$ cat config.mk
export PLATFORM = asap7
export DESIGN_NAME = decode_stage_fwd_flat
export DESIGN_NICKNAME = d
export VERILOG_FILES = /design/src/rtl/decode_stage_fwd_pkg.sv /design/src/rtl/decode_stage_fwd_if.sv /design/src/rtl/decode_stage_fwd_regfile.sv /design/src/rtl/decode_stage_fwd.sv /design/src/flat_wrapper.sv
export SDC_FILE = /design/constraint.sdc
export NUM_CORES = 2
export LEC_CHECK = 0
export ABC_AREA = 1
export BUFFER_PORTS_ARGS = -buffer_cell BUFx3_ASAP7_75t_R
export CORE_AREA = 3 3 49.2 49.4
export CORNER = TC
export DETAILED_ROUTE_END_ITERATION = 8
export DIE_AREA = 0 0 52.2 52.4
export PLACE_DENSITY = 0.82
export SLEW_MARGIN = 0
export SYNTH_ARGS = -nofsm -noshare
export SYNTH_HDL_FRONTEND = slang
export SYNTH_HIERARCHICAL = 1
export SYNTH_MINIMUM_KEEP_SIZE = 0
export SYNTH_SLANG_ARGS = --single-unit
$ cat constraint.sdc
# times in ps, capacitances in fF
create_clock -name clk -period 440 [get_ports clk]
set_input_delay 22 -clock clk [delete_from_list [all_inputs] [get_ports clk]]
set_output_delay 22 -clock clk [all_outputs]
set_load 2 [all_outputs]
$ cat src/rtl/decode_stage_fwd_pkg.sv
// Shared definitions for the decode stage: default sizes, address-width helper,
// operand-source encoding and control-word field offsets consumed by execute.
package decode_stage_fwd_pkg;

  localparam int XLEN_DEF = 32;
  localparam int NREG_DEF = 32;
  localparam int NFWD_DEF = 3;
  localparam int CW_W_DEF = 28;

  // Register-address fields inside the 32-bit instruction word
  localparam int RS1_LSB     = 15;
  localparam int RS2_LSB     = 20;
  localparam int RD_LSB      = 7;
  localparam int REG_FIELD_W = 5;

  // Control word field offsets, as laid out by the decoder and read by execute
  localparam int CW_ALU_OP_LSB = 0;
  localparam int CW_ALU_OP_W   = 4;
  localparam int CW_SRC_B_IMM  = 4;
  localparam int CW_SRC_A_PC   = 5;
  localparam int CW_MEM_RD     = 6;
  localparam int CW_MEM_WR     = 7;
  localparam int CW_MEM_SZ_LSB = 8;
  localparam int CW_MEM_SZ_W   = 2;
  localparam int CW_MEM_UNS    = 10;
  localparam int CW_REG_WE     = 11;
  localparam int CW_WB_SEL_LSB = 12;
  localparam int CW_WB_SEL_W   = 2;
  localparam int CW_BRANCH     = 14;
  localparam int CW_BR_OP_LSB  = 15;
  localparam int CW_BR_OP_W    = 3;
  localparam int CW_JUMP       = 18;
  localparam int CW_JALR       = 19;
  localparam int CW_CSR_LSB    = 20;
  localparam int CW_CSR_W      = 3;
  localparam int CW_ILLEGAL    = 23;
  localparam int CW_SYSTEM     = 24;
  localparam int CW_FENCE      = 25;

  typedef enum logic [1:0] {
    OP_SRC_ZERO = 2'd0,
    OP_SRC_FWD  = 2'd1,
    OP_SRC_WB   = 2'd2,
    OP_SRC_RF   = 2'd3
  } op_src_e;

  function automatic int aw_f(input int n);
    return (n > 1) ? $clog2(n) : 1;
  endfunction

endpackage

$ cat src/rtl/decode_stage_fwd_if.sv
// Fetch/forwarding/writeback inputs and ID/EX outputs of the decode stage.
// master = surrounding pipeline, slave = decode stage.
interface decode_stage_fwd_if
  import decode_stage_fwd_pkg::*;
#(
  parameter int XLEN = XLEN_DEF,
  parameter int NREG = NREG_DEF,
  parameter int NFWD = NFWD_DEF,
  parameter int CW_W = CW_W_DEF
);
  localparam int AW = aw_f(NREG);

  logic                 in_valid;
  logic                 in_ready;
  logic [31:0]          instr;
  logic [XLEN-1:0]      pc;
  logic [XLEN-1:0]      pc_plus_4;
  logic [CW_W-1:0]      ctrl;
  logic [XLEN-1:0]      imm;
  logic                 use_rs1;
  logic                 use_rs2;

  logic [NFWD-1:0]      fwd_valid;
  logic [NFWD*AW-1:0]   fwd_rd;
  logic [NFWD*XLEN-1:0] fwd_data;
  logic [NFWD-1:0]      fwd_ready;

  logic                 wb_we;
  logic [AW-1:0]        wb_addr;
  logic [XLEN-1:0]      wb_data;
  logic                 flush;

  logic                 out_valid;
  logic                 out_ready;
  logic [XLEN-1:0]      out_a;
  logic [XLEN-1:0]      out_b;
  logic [XLEN-1:0]      out_imm;
  logic [XLEN-1:0]      out_pc;
  logic [XLEN-1:0]      out_pc_plus_4;
  logic [CW_W-1:0]      out_ctrl;
  logic [AW-1:0]        out_rs1;
  logic [AW-1:0]        out_rs2;
  logic [AW-1:0]        out_rd;
  logic [31:0]          stall_cnt;

  modport master (
    output in_valid, instr, pc, pc_plus_4, ctrl, imm, use_rs1, use_rs2,
    output fwd_valid, fwd_rd, fwd_data, fwd_ready,
    output wb_we, wb_addr, wb_data, flush, out_ready,
    input  in_ready, out_valid, out_a, out_b, out_imm, out_pc, out_pc_plus_4,
    input  out_ctrl, out_rs1, out_rs2, out_rd, stall_cnt
  );

  modport slave (
    input  in_valid, instr, pc, pc_plus_4, ctrl, imm, use_rs1, use_rs2,
    input  fwd_valid, fwd_rd, fwd_data, fwd_ready,
    input  wb_we, wb_addr, wb_data, flush, out_ready,
    output in_ready, out_valid, out_a, out_b, out_imm, out_pc, out_pc_plus_4,
    output out_ctrl, out_rs1, out_rs2, out_rd, stall_cnt
  );

endinterface

$ cat src/rtl/decode_stage_fwd_regfile.sv
// Architectural register file: two asynchronous read ports, one synchronous
// write port; x0 is hardwired to zero.
module regfile_2r1w
  import decode_stage_fwd_pkg::*;
#(
  parameter int XLEN = XLEN_DEF,
  parameter int NREG = NREG_DEF,
  parameter int AW   = aw_f(NREG)
)(
  input  logic            clk,
  input  logic            rst_n,
  input  logic            we,
  input  logic [AW-1:0]   waddr,
  input  logic [XLEN-1:0] wdata,
  input  logic [AW-1:0]   raddr1,
  input  logic [AW-1:0]   raddr2,
  output logic [XLEN-1:0] rdata1,
  output logic [XLEN-1:0] rdata2
);

  logic [XLEN-1:0] regs_q [NREG];
  logic [XLEN-1:0] regs_d [NREG];

  // Next register contents; entry 0 is forced back to zero every cycle
  always_comb begin
    regs_d = regs_q;
    if (we) begin
      regs_d[waddr] = wdata;
    end else begin
      regs_d = regs_q;
    end
    regs_d[0] = '0;
  end

  // Register storage
  always_ff @(posedge clk or negedge rst_n) begin
    if (!rst_n) begin
      for (int i = 0; i < NREG; i++) begin
        regs_q[i] <= '0;
      end
    end else begin
      regs_q <= regs_d;
    end
  end

  assign rdata1 = (raddr1 == '0) ? '0 : regs_q[raddr1];
  assign rdata2 = (raddr2 == '0) ? '0 : regs_q[raddr2];

endmodule

$ cat src/rtl/decode_stage_fwd.sv
// Decode stage: operand resolution with youngest-first forwarding, load-use
// interlock, writeback bypass and the registered ID/EX valid/ready stage.
module decode_stage_fwd
  import decode_stage_fwd_pkg::*;
#(
  parameter int XLEN = XLEN_DEF,
  parameter int NREG = NREG_DEF,
  parameter int NFWD = NFWD_DEF,
  parameter int CW_W = CW_W_DEF
)(
  input  logic              clk,
  input  logic              rst,
  decode_stage_fwd_if.slave bus
);

  localparam int AW = aw_f(NREG);

  typedef struct packed {
    logic            haz;
    op_src_e         src;
    logic [XLEN-1:0] fwd_val;
  } op_sel_t;

  typedef struct packed {
    logic [XLEN-1:0] a;
    logic [XLEN-1:0] b;
    logic [XLEN-1:0] imm;
    logic [XLEN-1:0] pc;
    logic [XLEN-1:0] pc_plus_4;
    logic [CW_W-1:0] ctrl;
    logic [AW-1:0]   rs1;
    logic [AW-1:0]   rs2;
    logic [AW-1:0]   rd;
  } idex_t;

  logic [AW-1:0]   rs1_s, rs2_s, rd_s;
  logic [XLEN-1:0] rf_rd1_s, rf_rd2_s;
  logic [XLEN-1:0] op_a_s, op_b_s;
  op_sel_t         sel1_s, sel2_s;
  logic            hazard_s, advance_s, accept_s, stall_evt_s;
  logic            unused_s;

  logic            out_valid_q, out_valid_d;
  idex_t           pay_q, pay_d;
  logic [31:0]     stall_cnt_q, stall_cnt_d;

  // Youngest-first scan: the first matching source wins; a match that is not
  // ready yet stalls rather than falling through to older data.
  function automatic op_sel_t resolve_f(
    input logic [AW-1:0]        rs,
    input logic [NFWD-1:0]      fv,
    input logic [NFWD*AW-1:0]   frd,
    input logic [NFWD*XLEN-1:0] fd,
    input logic [NFWD-1:0]      frdy,
    input logic                 we,
    input logic [AW-1:0]        wa
  );
    op_sel_t r;
    logic    hit;
    logic    sel_v;
    r.haz     = 1'b0;
    r.src     = OP_SRC_RF;
    r.fwd_val = '0;
    hit       = 1'b0;
    for (int i = 0; i < NFWD; i++) begin
      sel_v     = !hit && fv[i] && (frd[i*AW +: AW] == rs);
      r.haz     = sel_v ? !frdy[i] : r.haz;
      r.fwd_val = sel_v ? fd[i*XLEN +: XLEN] : r.fwd_val;
      hit       = hit || sel_v;
    end
    if (rs == '0) begin
      r.src = OP_SRC_ZERO;
      r.haz = 1'b0;
    end else if (hit) begin
      r.src = OP_SRC_FWD;
    end else if (we && (wa == rs)) begin
      r.src = OP_SRC_WB;
    end else begin
      r.src = OP_SRC_RF;
    end
    return r;
  endfunction

  function automatic logic [XLEN-1:0] op_mux_f(
    input op_sel_t         sel,
    input logic [XLEN-1:0] wb,
    input logic [XLEN-1:0] rf
  );
    logic [XLEN-1:0] v;
    case (sel.src)
      OP_SRC_ZERO: v = '0;
      OP_SRC_FWD:  v = sel.fwd_val;
      OP_SRC_WB:   v = wb;
      OP_SRC_RF:   v = rf;
      default:     v = '0;
    endcase
    return v;
  endfunction

  assign unused_s = ^{bus.instr[31:25], bus.instr[14:12], bus.instr[6:0]};

  // Register addresses; an unused operand reads x0
  always_comb begin
    rs1_s = bus.use_rs1 ? AW'(bus.instr[RS1_LSB +: REG_FIELD_W]) : '0;
    rs2_s = bus.use_rs2 ? AW'(bus.instr[RS2_LSB +: REG_FIELD_W]) : '0;
    rd_s  = AW'(bus.instr[RD_LSB +: REG_FIELD_W]);
  end

  regfile_2r1w #(
    .XLEN (XLEN),
    .NREG (NREG),
    .AW   (AW)
  ) u_rf (
    .clk    (clk),
    .rst_n  (rst),
    .we     (bus.wb_we),
    .waddr  (bus.wb_addr),
    .wdata  (bus.wb_data),
    .raddr1 (rs1_s),
    .raddr2 (rs2_s),
    .rdata1 (rf_rd1_s),
    .rdata2 (rf_rd2_s)
  );

  // Operand selection and handshake qualifiers
  always_comb begin
    sel1_s = resolve_f(rs1_s, bus.fwd_valid, bus.fwd_rd, bus.fwd_data,
                       bus.fwd_ready, bus.wb_we, bus.wb_addr);
    sel2_s = resolve_f(rs2_s, bus.fwd_valid, bus.fwd_rd, bus.fwd_data,
                       bus.fwd_ready, bus.wb_we, bus.wb_addr);
    op_a_s      = op_mux_f(sel1_s, bus.wb_data, rf_rd1_s);
    op_b_s      = op_mux_f(sel2_s, bus.wb_data, rf_rd2_s);
    hazard_s    = sel1_s.haz || sel2_s.haz;
    advance_s   = !out_valid_q || bus.out_ready;
    accept_s    = advance_s && bus.in_valid && !hazard_s && !bus.flush;
    stall_evt_s = bus.in_valid && hazard_s && !bus.flush;
  end

  assign bus.in_ready = (advance_s && !hazard_s) || bus.flush;

  // Next ID/EX contents and stall counter
  always_comb begin
    out_valid_d = out_valid_q;
    pay_d       = pay_q;
    stall_cnt_d = stall_cnt_q;
    if (bus.flush) begin
      out_valid_d = 1'b0;
    end else if (advance_s) begin
      out_valid_d = accept_s;
    end else begin
      out_valid_d = out_valid_q;
    end
    if (accept_s) begin
      pay_d.a         = op_a_s;
      pay_d.b         = op_b_s;
      pay_d.imm       = bus.imm;
      pay_d.pc        = bus.pc;
      pay_d.pc_plus_4 = bus.pc_plus_4;
      pay_d.ctrl      = bus.ctrl;
      pay_d.rs1       = rs1_s;
      pay_d.rs2       = rs2_s;
      pay_d.rd        = rd_s;
    end else begin
      pay_d = pay_q;
    end
    if (stall_evt_s && (stall_cnt_q != 32'hFFFF_FFFF)) begin
      stall_cnt_d = stall_cnt_q + 32'd1;
    end else begin
      stall_cnt_d = stall_cnt_q;
    end
  end

  // ID/EX pipeline register
  always_ff @(posedge clk or negedge rst) begin
    if (!rst) begin
      out_valid_q <= 1'b0;
      pay_q       <= '0;
      stall_cnt_q <= 32'd0;
    end else begin
      out_valid_q <= out_valid_d;
      pay_q       <= pay_d;
      stall_cnt_q <= stall_cnt_d;
    end
  end

  assign bus.out_valid     = out_valid_q;
  assign bus.out_a         = pay_q.a;
  assign bus.out_b         = pay_q.b;
  assign bus.out_imm       = pay_q.imm;
  assign bus.out_pc        = pay_q.pc;
  assign bus.out_pc_plus_4 = pay_q.pc_plus_4;
  assign bus.out_ctrl      = pay_q.ctrl;
  assign bus.out_rs1       = pay_q.rs1;
  assign bus.out_rs2       = pay_q.rs2;
  assign bus.out_rd        = pay_q.rd;
  assign bus.stall_cnt     = stall_cnt_q;

endmodule
$ cat src/flat_wrapper.sv
// flat-port wrapper written by rule: the top's interface ports become plain ports
module decode_stage_fwd_flat import decode_stage_fwd_pkg::*;
#(
  parameter int XLEN = XLEN_DEF,
  parameter int NREG = NREG_DEF,
  parameter int NFWD = NFWD_DEF,
  parameter int CW_W = CW_W_DEF
)
  (clk, rst, bus_in_valid, bus_instr, bus_pc, bus_pc_plus_4, bus_ctrl, bus_imm, bus_use_rs1, bus_use_rs2, bus_fwd_valid, bus_fwd_rd, bus_fwd_data, bus_fwd_ready, bus_wb_we, bus_wb_addr, bus_wb_data, bus_flush, bus_out_ready, bus_in_ready, bus_out_valid, bus_out_a, bus_out_b, bus_out_imm, bus_out_pc, bus_out_pc_plus_4, bus_out_ctrl, bus_out_rs1, bus_out_rs2, bus_out_rd, bus_stall_cnt);
  decode_stage_fwd_if #(.XLEN(XLEN), .NREG(NREG), .NFWD(NFWD), .CW_W(CW_W)) bus_i ();
  input  logic clk;
  input  logic rst;
  input wire logic [$bits(bus_i.in_valid)-1:0] bus_in_valid;
  input wire logic [$bits(bus_i.instr)-1:0] bus_instr;
  input wire logic [$bits(bus_i.pc)-1:0] bus_pc;
  input wire logic [$bits(bus_i.pc_plus_4)-1:0] bus_pc_plus_4;
  input wire logic [$bits(bus_i.ctrl)-1:0] bus_ctrl;
  input wire logic [$bits(bus_i.imm)-1:0] bus_imm;
  input wire logic [$bits(bus_i.use_rs1)-1:0] bus_use_rs1;
  input wire logic [$bits(bus_i.use_rs2)-1:0] bus_use_rs2;
  input wire logic [$bits(bus_i.fwd_valid)-1:0] bus_fwd_valid;
  input wire logic [$bits(bus_i.fwd_rd)-1:0] bus_fwd_rd;
  input wire logic [$bits(bus_i.fwd_data)-1:0] bus_fwd_data;
  input wire logic [$bits(bus_i.fwd_ready)-1:0] bus_fwd_ready;
  input wire logic [$bits(bus_i.wb_we)-1:0] bus_wb_we;
  input wire logic [$bits(bus_i.wb_addr)-1:0] bus_wb_addr;
  input wire logic [$bits(bus_i.wb_data)-1:0] bus_wb_data;
  input wire logic [$bits(bus_i.flush)-1:0] bus_flush;
  input wire logic [$bits(bus_i.out_ready)-1:0] bus_out_ready;
  output wire logic [$bits(bus_i.in_ready)-1:0] bus_in_ready;
  output wire logic [$bits(bus_i.out_valid)-1:0] bus_out_valid;
  output wire logic [$bits(bus_i.out_a)-1:0] bus_out_a;
  output wire logic [$bits(bus_i.out_b)-1:0] bus_out_b;
  output wire logic [$bits(bus_i.out_imm)-1:0] bus_out_imm;
  output wire logic [$bits(bus_i.out_pc)-1:0] bus_out_pc;
  output wire logic [$bits(bus_i.out_pc_plus_4)-1:0] bus_out_pc_plus_4;
  output wire logic [$bits(bus_i.out_ctrl)-1:0] bus_out_ctrl;
  output wire logic [$bits(bus_i.out_rs1)-1:0] bus_out_rs1;
  output wire logic [$bits(bus_i.out_rs2)-1:0] bus_out_rs2;
  output wire logic [$bits(bus_i.out_rd)-1:0] bus_out_rd;
  output wire logic [$bits(bus_i.stall_cnt)-1:0] bus_stall_cnt;
  assign bus_i.in_valid = bus_in_valid;
  assign bus_i.instr = bus_instr;
  assign bus_i.pc = bus_pc;
  assign bus_i.pc_plus_4 = bus_pc_plus_4;
  assign bus_i.ctrl = bus_ctrl;
  assign bus_i.imm = bus_imm;
  assign bus_i.use_rs1 = bus_use_rs1;
  assign bus_i.use_rs2 = bus_use_rs2;
  assign bus_i.fwd_valid = bus_fwd_valid;
  assign bus_i.fwd_rd = bus_fwd_rd;
  assign bus_i.fwd_data = bus_fwd_data;
  assign bus_i.fwd_ready = bus_fwd_ready;
  assign bus_i.wb_we = bus_wb_we;
  assign bus_i.wb_addr = bus_wb_addr;
  assign bus_i.wb_data = bus_wb_data;
  assign bus_i.flush = bus_flush;
  assign bus_i.out_ready = bus_out_ready;
  assign bus_in_ready = bus_i.in_ready;
  assign bus_out_valid = bus_i.out_valid;
  assign bus_out_a = bus_i.out_a;
  assign bus_out_b = bus_i.out_b;
  assign bus_out_imm = bus_i.out_imm;
  assign bus_out_pc = bus_i.out_pc;
  assign bus_out_pc_plus_4 = bus_i.out_pc_plus_4;
  assign bus_out_ctrl = bus_i.out_ctrl;
  assign bus_out_rs1 = bus_i.out_rs1;
  assign bus_out_rs2 = bus_i.out_rs2;
  assign bus_out_rd = bus_i.out_rd;
  assign bus_stall_cnt = bus_i.stall_cnt;
  decode_stage_fwd #(.XLEN(XLEN), .NREG(NREG), .NFWD(NFWD), .CW_W(CW_W)) u_core (.clk(clk), .rst(rst), .bus(bus_i));
endmodule
; Word-level counts from Yosys, hierarchy flattened
; Index checks and enable logic that the tools add are counted.
[totals]
in_bits = 318
register_bits = 1228
out_inout_bits = 237
wordCells = 144
[op_classes]
muxes = 37
add_sub_neg = 1
n_eq_ne = 15
n_bitwise = 3
n_reduce_logical = 42
magnitude_cmp = 4
[ops]
columns = cell, n
row1 = bitwise mux 1024 bit, 1
row2 = 2-to-1 mux 32 bit, 13
row3 = binary-select mux 32 bit (select 5 bit), 2
row4 = one-hot mux 32 bit (4 select lines), 2
row5 = demux 32 bit (select 5 bit), 1
row6 = == test 5 bit, 8
row7 = adder 32 x 1 -> 32 bit (second input constant), 1
row8 = != test 32 bit (second input constant), 1
row9 = logical AND 1 bit, 20
row10 = greater-or-equal comparator 6 bit (second input constant), 3
row11 = NOT 5 -> 6 bit, 3
row12 = 2-to-1 mux 1 bit, 12
row13 = zero test 1 bit, 10
row14 = zero test 5 bit, 2
row15 = 2-to-1 mux 5 bit, 2
row16 = == test 2 bit (second input constant), 4
row17 = 2-to-1 mux 2 bit, 4
row18 = logical OR 1 bit, 7
row19 = < comparator 6 x 1 -> 1 bit (second input constant), 1
row20 = == test 2 x 1 -> 1 bit (second input constant), 2
row21 = zero test 2 bit, 2
row22 = nonzero test 2 bit, 1

; Logic depth before layout (Yosys ltp)
[depth]
ltp_word = 18
depth_mapped = 17
depth_no_buf = 13

; Cells and area by module
; Netlist, hierarchy kept.
[by_module_without_submodules]
columns = mod, n_inst, cells_per_inst, seq_area_each_um2, area_per_inst_um2
row1 = regfile_2r1w, 1, 8393, 376.047, 1068.524
row2 = decode_stage_fwd, 1, 1883, 89.463, 245.206

; Worst setup path before layout
; Ideal clock, no wire load.
[synth_timing]
kind = reg2reg
startpoint = register u_core.stall_cnt_q[1], in the netlist u_core/bus.stall_cnt[1]
endpoint = register u_core.stall_cnt_q[6], in the netlist u_core/bus.stall_cnt[6]
t_arrival_ps = 380.9
path_stages_with_launch = 13
required_ps = 411.4
n_path_buf = 3
setup_ps = 28.6
setup_slack_ps = 30.5
synth_period_minus_slack_ps = 409.5
path_cell_list = DFFASRHQNx1 NOR2x1 NAND2x1 NOR2x1 AND4x1 BUFx2 NAND3x1 NOR2x1 AND3x1 BUFx3 NOR2x1 BUFx3 OAI21x1
[synth_via]
elab_chain_cells = 2
[synth_lines]
columns = element, line_no
row1 = "start, declared", decode_stage_fwd.sv:45  ; logic [31:0] stall_cnt_q, stall_cnt_d;
row2 = "start signal, assigned", decode_stage_fwd.sv:182  ; stall_cnt_q <= stall_cnt_d;
row3 = branches (longest 2 deep; another with adder 32 x 1 -> 32 bit), --
; Parallel ways; which one is timed is not known.
; A chain may end at the register's enable or synchronous reset.

; Final worst setup path
[layout_timing]
startpoint = register u_core.stall_cnt_q[1], in the netlist u_core/bus.stall_cnt[1]
endpoint = register u_core.stall_cnt_q[7], in the netlist u_core/bus.stall_cnt[7]
; Same word-level chain as after synthesis.

==> summary.md <==
| Metric | Value |
|---|---|
| Status | `finished, final reports clean` |
| Synth top cells by count | `OAI21x1, NOR2x1, NAND2x1` |
| Yosys reg bits | `1228` |
| Synthesized cell area | `1314 um2` |
| Tot GR Track Use | `between 10% and 20%` |
| Clock-pin slew on the worst setup and hold paths | `21 ps` |
| Via count | `roughly 110k` |
| First-pass GRT wire length | `62330 um` |
| Die area | `around 2700 um2` |
| Initial Util | `around 62%` |
| Pin count of the biggest net entering global routing | `99` |
| Area share of the largest cell type after synthesis | `35.43%` |
| Die Wd | `roughly 52 um` |
| Clock buffer depth | `3` |
| Tightest Pin Transition | `around 270 ps` |
| Arr. time, crit path | `519 ps` |
| Area contributors post-synth | `DFFASRHQNx1, OAI21x1, NOR2x1` |
| Required @ worst endpoint | `520 ps` |
| Clk_skew | `about 9.8 ps` |
| Crit Path Max Fanout | `16` |
| Share of layout cells above drive strength 1 | `25.62%` |
| DP HPWL | `about 26000 um` |
| RSZ-0062 raised after global routing | `no` |
| Max_slew headroom | `17.17%` |
| Critical path cell sequence | `NOR2x1 > NAND2x1 > NOR2x1 > AND4x1 > NAND3x1 > NOR2x1 > AND2x2 > NAND2x1 > BUFx3 > NAND3x1 > OAI21x1` |
| CTS tree | `built` |
| Yosys warns | `34` |
| Maxcap violations | `0` |
| Top layer reached by signal wires | `M7` |
| Final Setup Violations | `0` |
| Placed Cells | `around 12k` |
| Kind of critical path | `flip-flop to flip-flop` |
| Final ANT Viol Nets | `0` |
| M3 WL | `21410 um` |
| FILL cells | `roughly 9k` |
| # diodes | `0` |
| Row count | `between 150 and 200` |
| Skew-Pair Late Insertion Delay | `roughly 100 ps` |
| Area Growth Syn to Fin | `15.96%` |
| Vias in the first global route | `about 98k` |
| CTS Sinks | `roughly 1.2k` |
| CP peak stage delay | `slightly below 80 ps` |
| Global route overflow | `0` |
| Clock root cell | `BUFx16f` |
| Vias/cell | `8.157` |
| Cell mode on critical path | `NOR2x1` |
| Nets | `around 13k` |
| Total core area | `2119 um2` |
| Final wirelength | `approximately 44000 um` |
| Ys flop type | `DFFASRHQNx1` |
| M4 wire len | `~8000 um` |
| Dominant cell type by area after synthesis | `DFFASRHQNx1` |
| DR pass1 iterations | `4` |
| Average cell area after synthesis | `approximately 0.13 um2` |
| Peak supply drop | `between 0.004 and 0.005 V` |
| Initial DRC Count | `~2.8k` |
| Crit. End Element | `flip-flop` |
| Non-filler cells in the finished layout | `around 13k` |
| Hold Path Class | `input pin to flip-flop` |
| Hold Fails Final Rpt | `0` |
| Top-count cell post-synth | `OAI21x1` |
| CP max-delay cell | `DFFASRHQNx1` |
| I/O pin cnt | `555` |
| CP startpoint kind | `flip-flop` |
| M2 Wirelength | `about 10000 um` |
| Setup TNS Final | `0 ps` |
| Drt wl/cell | `about 3.3 um` |
| Register area share after synthesis | `35.43%` |
| Mapped Cells | `just over 10k` |
| Placer's final routability congestion estimate | `0.6374` |
| Final min period | `about 440 ps` |
| Port bufs | `between 500 and 600` |
| Final Cycle Share | `99.72%` |
| Pleak | `1176 nW` |
| DRC | `0` |
| Slew Viols, Final | `0` |
| Max Clock Freq | `2279 MHz` |
| Die H | `between 50 and 60 um` |
| Post-synth ARST share | `100.0%` |
| CTS buffer count | `a little over 70` |
| Distinct cell type count after synthesis | `31` |
| Cell area power density | `approximately 7300 nW/um2` |
| H-tree levels | `3` |
## critical path: cells and delay by family, from the launching register on
kind            cells  cell delay, ps
compound gates      1              14
buf+inv             1              47
flops               1              77
simple gates        9             268
## power breakdown
part	internal [mW]	switching, mW
clock	1.84	1.31
sequential	3.52	0.342
combinational	1.66	2.49
## kinds of logic (layout without fill, tap and decap cells)
kind of cell,count (synthesis),count (layout),share of synthesized area [%]
and+or+nand+nor,3535,3535,24.56
DFF,1228,1228,35.43
buffers and inverters,2013,3489,10.61
xor gates and xnor gates,51,51,0.6226
AOI/OAI and AO/OA,3447,3447,28.77
other,2,1228,0.006659
## per-stage QoR
stage | hold slack (ps) | power [mW] | util (%) | cell area, um2 | worst slack [ps]
3_5_place_dp | 28.19 | 7.626 | 65.99 | 1399 | 3.164
5_1_grt | 10.48 | 11.37 | 71.89 | 1523 | 1.787
4_1_cts | 0.02144 | 10.92 | 71.86 | 1523 | 9.251
2_1_floorplan | 0.8373 | 6.891 | - | 1367 | 30.52
3_3_place_gp | 28.44 | 7.561 | 65.99 | 1399 | 0.5331
6_report | 17.02 | 11.17 | 71.89 | 1523 | 1.233
## state kept, by name, indices dropped and copies added, names as in the netlist
register,cells
u_core/bus.out_valid,1
u_core/bus.stall_cnt,32
u_core/bus.out_b,32
u_core/bus.out_pc,32
u_core/bus.out_pc_plus_4,32
u_core/bus.out_rs1,5
u_core/bus.out_rd,5
u_core/bus.out_a,32
u_core/bus.out_imm,32
u_core/u_rf/regs_q,992
u_core/bus.out_ctrl,28
u_core/bus.out_rs2,5
## area by class of cell
cell class,count,area (um2),share of cell area [%]
timing repair buffer,2183,191.0,12.54
clock buffer,106,35.91,2.357
multi-input combinational,7033,709.0,46.54
tie,1228,53.71,3.526
clock inverter,23,2.624,0.1723
tap,426,12.42,0.8154
sequential,1228,465.5,30.56
inverter,1177,53.20,3.492
## cells in the final DEF (no fill, tap or decap), types with 4 or more instances in the layout
master / instances
AND2x2: 564
AND3x1: 70
AND4x1: 4
AO21x1: 747
AOI21x1: 759
AOI22x1: 64
BUFx10: 39
BUFx16f: 9
BUFx2: 1187
BUFx24: 74
BUFx3: 790
BUFx6f: 179
BUFx8: 10
DFFASRHQNx1: 1228
INVx1: 1156
INVx2: 7
INVx3: 9
INVx4: 17
NAND2x1: 1343
NAND2x2: 86
NAND3x1: 62
NOR2x1: 1346
NOR3x1: 51
OA21x2: 289
OAI21x1: 1588
OR3x1: 4
TIEHIx1: 1228
XOR2x2: 48
## metal layers
layer  global-route usage, %  vias up
M7                         0        -
M6                    0.2973       20
M5                     10.17       80
M4                     6.657     2156
M3                     38.58    12540
M2                     36.21    57890
M1                         -    36650
## worst paths after layout
kind | cells after the start | slack, ps | endpoint | startpoint
min reg2reg | 1 | 60 | u_core/bus.stall_cnt[9]$_DFFE_PN0P_ | u_core/bus.stall_cnt[9]$_DFFE_PN0P_
min in group asynchronous | 6 | 28 | u_core/bus.out_ctrl[24]$_DFFE_PN0P_ | rst
min | 8 | 17 | u_core/bus.out_rd[2]$_DFFE_PN0P_ | bus_instr[9]
max | 11 | 1 | u_core/bus.stall_cnt[7]$_DFFE_PN0P_ | u_core/bus.stall_cnt[1]$_DFFE_PN0P_
max in group asynchronous | 7 | 292 | u_core/u_rf/regs_q[55]$_DFFE_PN0P_ | rst
max reg2reg | 11 | 1 | u_core/bus.stall_cnt[7]$_DFFE_PN0P_ | u_core/bus.stall_cnt[1]$_DFFE_PN0P_
## what timing repair did
item,CTS,global route
setup buffers,0,2
hold endpoints to repair,641,0
endpoints found under the setup margin,0,1
hold buffers,1177,0
No activity file was read; power rests on OpenSTA's default activity.
